## src/rtl/snake_pkg.sv

```systemverilog
// Shared headings, FSM states and the cell-coordinate type for the snake engine.
package snake_pkg;

    localparam int unsigned CoordW = 8;

    localparam logic [3:0] DIR_R = 4'b0001;
    localparam logic [3:0] DIR_D = 4'b0010;
    localparam logic [3:0] DIR_L = 4'b0100;
    localparam logic [3:0] DIR_U = 4'b1000;

    typedef enum logic [2:0] {
        IDLE,
        INIT,
        MOVE,
        WR_TAIL,
        WR_HEAD,
        DEAD
    } state_e;

    typedef struct packed {
        logic [CoordW-1:0] row;
        logic [CoordW-1:0] col;
    } coord_t;

    // Headings are arranged so that a two-bit rotation gives the opposite one.
    function automatic logic [3:0] reverse(input logic [3:0] dir);
        return {dir[1:0], dir[3:2]};
    endfunction

endpackage

```

## src/rtl/snake_body_fifo.sv

```systemverilog
// Circular buffer of body cells; head is the newest entry, tail the oldest.
module snake_body_fifo
    import snake_pkg::*;
#(
    parameter int unsigned MAX_LEN  = 64,
    parameter int unsigned INIT_LEN = 3,
    parameter int unsigned INIT_ROW = 8,
    localparam int unsigned PW = (MAX_LEN > 1) ? $clog2(MAX_LEN) : 1,
    localparam int unsigned LW = $clog2(MAX_LEN + 1)
) (
    input  logic          clk,
    input  logic          rst_n,
    input  logic          init,
    input  logic          push_head,
    input  logic          pop_tail,
    input  coord_t        head_in,
    output coord_t        head,
    output coord_t        tail,
    output logic [LW-1:0] count
);

    coord_t        mem_q [MAX_LEN];
    logic [PW-1:0] hp_q, tp_q, hp_nxt, tp_nxt;
    logic [LW-1:0] count_q;

    function automatic coord_t init_cell(input int unsigned i);
        coord_t c;
        c.row = CoordW'(INIT_ROW);
        c.col = (i < INIT_LEN) ? CoordW'(i) : '0;
        return c;
    endfunction

    assign hp_nxt = (hp_q == PW'(MAX_LEN - 1)) ? '0 : hp_q + 1'b1;
    assign tp_nxt = (tp_q == PW'(MAX_LEN - 1)) ? '0 : tp_q + 1'b1;

    always_ff @(posedge clk or negedge rst_n) begin
        if (!rst_n) begin
            for (int unsigned i = 0; i < MAX_LEN; i++) mem_q[i] <= init_cell(i);
            hp_q    <= PW'(INIT_LEN - 1);
            tp_q    <= '0;
            count_q <= LW'(INIT_LEN);
        end else if (init) begin
            for (int unsigned i = 0; i < MAX_LEN; i++) mem_q[i] <= init_cell(i);
            hp_q    <= PW'(INIT_LEN - 1);
            tp_q    <= '0;
            count_q <= LW'(INIT_LEN);
        end else begin
            // At full capacity a push overwrites the slot the tail is leaving.
            if (push_head) begin
                mem_q[hp_nxt] <= head_in;
                hp_q          <= hp_nxt;
            end
            if (pop_tail) tp_q <= tp_nxt;
            if (push_head && !pop_tail) begin
                count_q <= count_q + 1'b1;
            end else if (!push_head && pop_tail) begin
                count_q <= count_q - 1'b1;
            end
        end
    end

    assign head  = mem_q[hp_q];
    assign tail  = mem_q[tp_q];
    assign count = count_q;

endmodule

```

## src/rtl/snake_engine.sv

```systemverilog
// Snake body engine: steps the head on each tick, tracks occupancy and emits
// incremental framebuffer writes (clear old tail, light new head).
module snake_engine
    import snake_pkg::*;
#(
    parameter int unsigned ROWS     = 16,
    parameter int unsigned COLS     = 24,
    parameter int unsigned MAX_LEN  = 64,
    parameter int unsigned INIT_LEN = 3,
    parameter int unsigned WRAP     = 1,
    localparam int unsigned RW = $clog2(ROWS),
    localparam int unsigned CW = $clog2(COLS),
    localparam int unsigned LW = $clog2(MAX_LEN + 1)
) (
    input  logic          clk,
    input  logic          rst_n,
    input  logic          tick,
    input  logic [3:0]    dir_req,
    input  logic          grow,
    input  logic          restart,
    output logic          pix_we,
    output logic [RW-1:0] pix_row,
    output logic [CW-1:0] pix_col,
    output logic          pix_val,
    output logic [RW-1:0] head_row,
    output logic [CW-1:0] head_col,
    output logic [LW-1:0] length,
    output logic          busy,
    output logic          step_done,
    output logic          game_over
);

    localparam int unsigned CELLS    = ROWS * COLS;
    localparam int unsigned IW       = $clog2(CELLS);
    localparam int unsigned INIT_ROW = ROWS / 2;

    function automatic logic [CELLS-1:0] init_map();
        logic [CELLS-1:0] m;
        m = '0;
        for (int unsigned i = 0; i < INIT_LEN; i++) m[INIT_ROW * COLS + i] = 1'b1;
        return m;
    endfunction

    localparam logic [CELLS-1:0] INIT_MAP = init_map();

    state_e           state_q, state_d;
    logic [3:0]       heading_q, heading_d, last_dir_q, last_dir_d;
    logic             grow_pend_q, grow_pend_d;
    logic [CELLS-1:0] bitmap_q, bitmap_d;
    logic [LW-1:0]    init_cnt_q, init_cnt_d;
    logic             pix_we_d, pix_val_d, step_done_d;
    logic [RW-1:0]    pix_row_d, nr, hr;
    logic [CW-1:0]    pix_col_d, nc, hc;
    logic [IW-1:0]    next_idx, tail_idx;
    logic             at_edge, growing, vacating, dies, commit, dir_ok;
    coord_t           cur_head, cur_tail, new_head;
    logic [LW-1:0]    count;
    logic             unused_coord;

    snake_body_fifo #(
        .MAX_LEN (MAX_LEN),
        .INIT_LEN(INIT_LEN),
        .INIT_ROW(INIT_ROW)
    ) u_body (
        .clk      (clk),
        .rst_n    (rst_n),
        .init     (restart),
        .push_head(commit),
        .pop_tail (commit && !growing),
        .head_in  (new_head),
        .head     (cur_head),
        .tail     (cur_tail),
        .count    (count)
    );

    assign hr           = cur_head.row[RW-1:0];
    assign hc           = cur_head.col[CW-1:0];
    assign unused_coord = ^{cur_head.row[CoordW-1:RW], cur_head.col[CoordW-1:CW],
                            cur_tail.row[CoordW-1:RW], cur_tail.col[CoordW-1:CW]};

    always_comb begin
        nr      = hr;
        nc      = hc;
        at_edge = 1'b0;
        unique case (heading_q)
            DIR_R: if (hc == CW'(COLS - 1)) begin nc = '0; at_edge = 1'b1; end
                   else nc = hc + 1'b1;
            DIR_D: if (hr == RW'(ROWS - 1)) begin nr = '0; at_edge = 1'b1; end
                   else nr = hr + 1'b1;
            DIR_L: if (hc == '0) begin nc = CW'(COLS - 1); at_edge = 1'b1; end
                   else nc = hc - 1'b1;
            DIR_U: if (hr == '0) begin nr = RW'(ROWS - 1); at_edge = 1'b1; end
                   else nr = hr - 1'b1;
            default: ;
        endcase
    end

    assign new_head = '{row: CoordW'(nr), col: CoordW'(nc)};
    assign next_idx = IW'(nr) * IW'(COLS) + IW'(nc);
    assign tail_idx = IW'(cur_tail.row[RW-1:0]) * IW'(COLS) + IW'(cur_tail.col[CW-1:0]);
    assign growing  = grow_pend_q && (count < LW'(MAX_LEN));
    // Without growth the tail leaves this step, so stepping onto it is legal.
    assign vacating = !growing && (nr == cur_tail.row[RW-1:0]) && (nc == cur_tail.col[CW-1:0]);
    assign dies     = (at_edge && (WRAP == 0)) || (bitmap_q[next_idx] && !vacating);
    assign commit   = (state_q == MOVE) && !dies && !restart;
    assign dir_ok   = (dir_req != 4'd0) && ((dir_req & (dir_req - 4'd1)) == 4'd0) &&
                      (dir_req != reverse(last_dir_q));

    always_ff @(posedge clk or negedge rst_n) begin
        if (!rst_n) begin
            state_q     <= INIT;
            heading_q   <= DIR_R;
            last_dir_q  <= DIR_R;
            grow_pend_q <= 1'b0;
            bitmap_q    <= INIT_MAP;
            init_cnt_q  <= '0;
            pix_we      <= 1'b0;
            pix_val     <= 1'b0;
            pix_row     <= '0;
            pix_col     <= '0;
            step_done   <= 1'b0;
        end else begin
            state_q     <= state_d;
            heading_q   <= heading_d;
            last_dir_q  <= last_dir_d;
            grow_pend_q <= grow_pend_d;
            bitmap_q    <= bitmap_d;
            init_cnt_q  <= init_cnt_d;
            pix_we      <= pix_we_d;
            pix_val     <= pix_val_d;
            pix_row     <= pix_row_d;
            pix_col     <= pix_col_d;
            step_done   <= step_done_d;
        end
    end

    always_comb begin
        state_d    = state_q;
        init_cnt_d = init_cnt_q;
        if (restart) begin
            state_d    = INIT;
            init_cnt_d = '0;
        end else begin
            case (state_q)
                INIT:    if (init_cnt_q == LW'(INIT_LEN)) state_d = IDLE;
                         else init_cnt_d = init_cnt_q + 1'b1;
                IDLE:    if (tick) state_d = MOVE;
                MOVE:    state_d = dies ? DEAD : (growing ? WR_HEAD : WR_TAIL);
                WR_TAIL: state_d = WR_HEAD;
                WR_HEAD: state_d = IDLE;
                DEAD:    state_d = DEAD;
                default: state_d = IDLE;
            endcase
        end
    end

    always_comb begin
        heading_d   = heading_q;
        last_dir_d  = last_dir_q;
        grow_pend_d = grow_pend_q;
        bitmap_d    = bitmap_q;
        if (dir_ok) heading_d = dir_req;
        if (state_q == MOVE) grow_pend_d = 1'b0;
        if (commit) begin
            last_dir_d = heading_q;
            if (!growing) bitmap_d[tail_idx] = 1'b0;
            bitmap_d[next_idx] = 1'b1;
        end
        if (grow) grow_pend_d = 1'b1;
        if (restart) begin
            heading_d   = DIR_R;
            last_dir_d  = DIR_R;
            grow_pend_d = 1'b0;
            bitmap_d    = INIT_MAP;
        end
    end

    // Pixel outputs are registered, so each write is prepared one state early.
    always_comb begin
        pix_we_d    = 1'b0;
        pix_val_d   = 1'b0;
        pix_row_d   = '0;
        pix_col_d   = '0;
        step_done_d = 1'b0;
        if (!restart) begin
            case (state_q)
                INIT: if (init_cnt_q < LW'(INIT_LEN)) begin
                    pix_we_d  = 1'b1;
                    pix_val_d = 1'b1;
                    pix_row_d = RW'(INIT_ROW);
                    pix_col_d = CW'(init_cnt_q);
                end
                MOVE: if (!dies) begin
                    pix_we_d    = 1'b1;
                    pix_val_d   = growing;
                    pix_row_d   = growing ? nr : cur_tail.row[RW-1:0];
                    pix_col_d   = growing ? nc : cur_tail.col[CW-1:0];
                    step_done_d = growing;
                end
                WR_TAIL: begin
                    pix_we_d    = 1'b1;
                    pix_val_d   = 1'b1;
                    pix_row_d   = hr;
                    pix_col_d   = hc;
                    step_done_d = 1'b1;
                end
                default: ;
            endcase
        end
    end

    assign head_row  = hr;
    assign head_col  = hc;
    assign length    = count;
    assign busy      = (state_q != IDLE) && (state_q != DEAD);
    assign game_over = (state_q == DEAD);

endmodule
```

## config.mk

```make
export PLATFORM = ihp-sg13g2
export DESIGN_NAME = snake_engine
export DESIGN_NICKNAME = d
export VERILOG_FILES = /design/src/rtl/snake_pkg.sv /design/src/rtl/snake_body_fifo.sv /design/src/rtl/snake_engine.sv
export SDC_FILE = /design/constraint.sdc
export NUM_CORES = 2
export LEC_CHECK = 0
export ABC_CLOCK_PERIOD_IN_PS = 3400
export BUFFER_PORTS_ARGS = -buffer_cell sg13g2_buf_2
export CAP_MARGIN = 0
export CORE_ASPECT_RATIO = 1.4
export CORE_MARGIN = 17
export CORE_UTILIZATION = 50
export DETAILED_ROUTE_END_ITERATION = 10
export PLACE_DENSITY_LB_ADDON = 0.1
export SYNTH_ARGS = -nofsm -noshare
export SYNTH_HDL_FRONTEND = slang
export SYNTH_SLANG_ARGS = --single-unit
```

## constraint.sdc

```tcl
create_clock -name clk -period 3.4 [get_ports clk]
set_input_delay 0.17 -clock clk [delete_from_list [all_inputs] [get_ports clk]]
set_output_delay 0.17 -clock clk [all_outputs]
set_load 0.05 [all_outputs]
```

==> impl_metrics.yaml <==
worst_setup_path:
  start_kind: "flop"
  r2r_setup_slack_ps: -930
  path_class: "reg -> reg"
  cp.arrival_ps: 4630
  endpoint_kind: "flop"
  r2r_cells: 33
  worstSetupStartpoint: "u_body.hp_q[1]$_DFFE_PN1P_"
  r2r_start: "u_body.hp_q[1]$_DFFE_PN1P_"
  crit_top_cell: "buf_8"
  timing.rr.end: "u_body.mem_q[146]$_DFFE_PN0P_"
  cp_slowest_stage_delay_ps: 230
  crit_fanout: 8
  cp.required_ps: 3700
  slowest_stage: "dfrbpq_1"
global_routing:
  grt.total_usage_pct: 15.43
  grt_pass1_wl_mm: 454.8
  grt_pass1_vias: 53321
  grt.overflow.total: 0
  antenna_found_initial: 4
  grt_max_degree: 17
synth:
  synthDistinctLibCells: 40
  yosysWarnings: 1
  syn-num-nets: 5875
  syn_avg_cell_area_um2: 19.42
  syn_inst: 5866
  ys_seq_area_share_pct: 43.44
  synthesis.area_um2: 113900
  synth_seq_cells: 1010
  ys.flop_type: "dfrbpq_1"
floorplanning:
  rows: 148
  dieWidth_um: 437.4
  io_pins: 39
  tap_cells: 0
  die_h_um: 598.8
  start_util_pct: 50.56
  die_area_um2: 261900
  fp.coreArea_um2: 225300
detailed_routing:
  wl_metal2_mm: 167.7
  vias: 54614
  wl_per_cell_um: 42.43
  first_pass_iters: 5
  drc_errors: 0
  finalWirelength_mm: 322.2
  dr_wl_metal4_mm: 28.59
  dr.first_iter.drc_count: 4677
  dr_wl_metal3_mm: 125.5
  viasPerCell: 7.192
  ant_nets: 0
sta:
  drv_fanout: 2
  hold_slack_ps: 206.7
  fin_skew_ps: 19.29
  grt_setup_unrepaired: "true"
  slew_headroom_pct: 69.06
  tightest_slew_ps: 775.8
  fin_crit_ps: 4331
  setup_ws_ps: -930.9
  clock.fmax_mhz: 230.9
  final.period_utilization_pct: 127.4
  slew_violations: 0
  setup_violations: 998
  hold_viol: 0
placement:
  place_area_um2: 128100
  dpl.cell_count: 7246
  place_congestion: 0.5583
  hpwl_mm: 251.6
  io_buffers: 38
  dp_worst_setup_slack_ps: -1746
clocking:
  cts_max_level: 5
  clkTransAtPathRegs_ps: 30
  numCtsBuffers: 176
  cts_buffer_depth: 4
  root_buffer: "buf_16"
  clkLatencyLatePin_ps: 430
  cts.sinks: 1010
  cts_tree: "built"
hold_path:
  min_path_type: "in -> async"
pwr:
  power.leakage_nw: 6351
  power.density_nw_per_um2: 208.0
  ir_drop_v: 0.005965
layout:
  final_nets: 7601
  postLayoutCellArea_um2: 141500
  final_cells: 7594
  final_layout_size_suffix_gt1_share_pct: 15.19
  utilization_pct: 62.79
  area_growth_pct: 24.18
run_status:
  outcome: "finished with violations"
  failed_checks: "max-fanout violations, negative setup slack"
run:
  drv_cap: 0
repair_timing:
| item | 4_1_cts | 5_1_grt |
|---|---|---|
| pin swaps | 129 | 92 |
| resized for setup | 294 | 111 |
| hold buffers | 6 | 0 |
| setup buffers | 119 | 55 |
| endpoints found under the hold margin | 6 | 0 |
| endpoints found under the setup margin | 998 | 998 |
critical path: cells and delay by family (launching register included):
family / cells / cell delay (ps)
XOR/XNOR: 1 / 120
multiplexers: 4 / 540
buffers and inverters: 17 / 1770
AND/OR/NAND/NOR: 8 / 1070
AO/OA/AOI/OAI: 3 / 470
flip-flops: 1 / 230
per-layer routing:
metal,part of all wire [%],up-vias,global-route usage [%]
Metal1,-,25337,-
Metal2,52,26653,39.80
Metal3,39,2569,21.60
Metal4,8.9,55,2.108
Metal5,0.13,-,0
how the worst max path moves through the flow:
stage,endpoint
after detailed placement,bitmap_q[258]$_DFFE_PN0P_
final,u_body.mem_q[146]$_DFFE_PN0P_
after CTS,u_body.mem_q[568]$_DFFE_PN0P_
after global placement,u_body.mem_q[217]$_DFFE_PN0P_
after floorplan,u_body.mem_q[626]$_DFFE_PN0P_
after global routing,u_body.mem_q[145]$_DFFE_PN0P_
cell type report:
class,instances,area [um^2]
flip-flops and latches,1010,49480
repair buffers,2294,27220
inverters,42,244.9
clock buffers,178,8074
multi-input cells,4068,56430
fillers,10998,83840
diodes,2,10.89
state kept, by name, summed over array words and instances, names as in the netlist, 5 cells and up:
| signal | flops |
|---|---|
| bitmap_q | 384 |
| u_body.mem_q | 576 |
| init_cnt_q | 7 |
| u_body.hp_q | 6 |
| pix_col | 5 |
| u_body.count | 7 |
| u_body.tp_q | 6 |
cell usage after synthesis, types with 119 or more instances:
cell type,instances,area [um^2]
nand2b_1,308,2794
buf_4,141,2047
mux4_1,414,15770
nor2b_1,786,7131
nor2_1,203,1473
o21ai_1,366,3320
nand3_1,119,1080
mux2_1,686,12450
nand2_1,331,2402
dfrbpq_1,1010,49480
buf_1,412,2990
a21oi_1,212,1923
a21o_1,161,2045
cells in the final DEF (no fill, tap or decap), types with 143 or more instances in the layout:
| master | synthesis | final |
|---|---|---|
| nor2b_1 | 786 | 785 |
| buf_4 | 141 | 143 |
| nand2b_1 | 308 | 306 |
| buf_1 | 412 | 1468 |
| nand2_1 | 331 | 324 |
| buf_16 | 16 | 293 |
| mux2_1 | 686 | 678 |
| buf_2 | 114 | 281 |
| a21o_1 | 161 | 159 |
| nor2_1 | 203 | 193 |
| a21oi_1 | 212 | 185 |
| mux4_1 | 414 | 414 |
| buf_8 | 63 | 281 |
| dfrbpq_1 | 1010 | 1009 |
| o21ai_1 | 366 | 366 |
cell families (layout without fill, tap and decap cells):
| kind of cell | after synthesis | in the layout | synth area share, % |
|---|---|---|---|
| flip-flops | 1010 | 1010 | 43.44 |
| AO/OA/AOI/OAI | 796 | 796 | 7.015 |
| AND/OR/NAND/NOR | 2131 | 2131 | 16.77 |
| XOR/XNOR | 41 | 41 | 0.5224 |
| other | 0 | 2 | 0 |
| buffers and inverters | 788 | 2514 | 7.483 |
| multiplexers | 1100 | 1100 | 24.77 |
report_power, final:
group          total (W)  internal, W  switching, W
clock             0.0115      0.00762       0.00389
sequential        0.0162       0.0161     0.0000226
combinational    0.00174     0.000893      0.000848
total             0.0294       0.0246       0.00477
per-stage QoR:
stage / TNS, ps / power (W)
final: -831790 / 0.02942
after global routing: -1024540 / 0.02993
after CTS: -803630 / 0.02934
after detailed placement: -1515770 / 0.01771
after global placement: -1263220 / 0.01771
after floorplan: -3563 / 0.01721
Note: power is estimated with default switching activity, not from simulation.
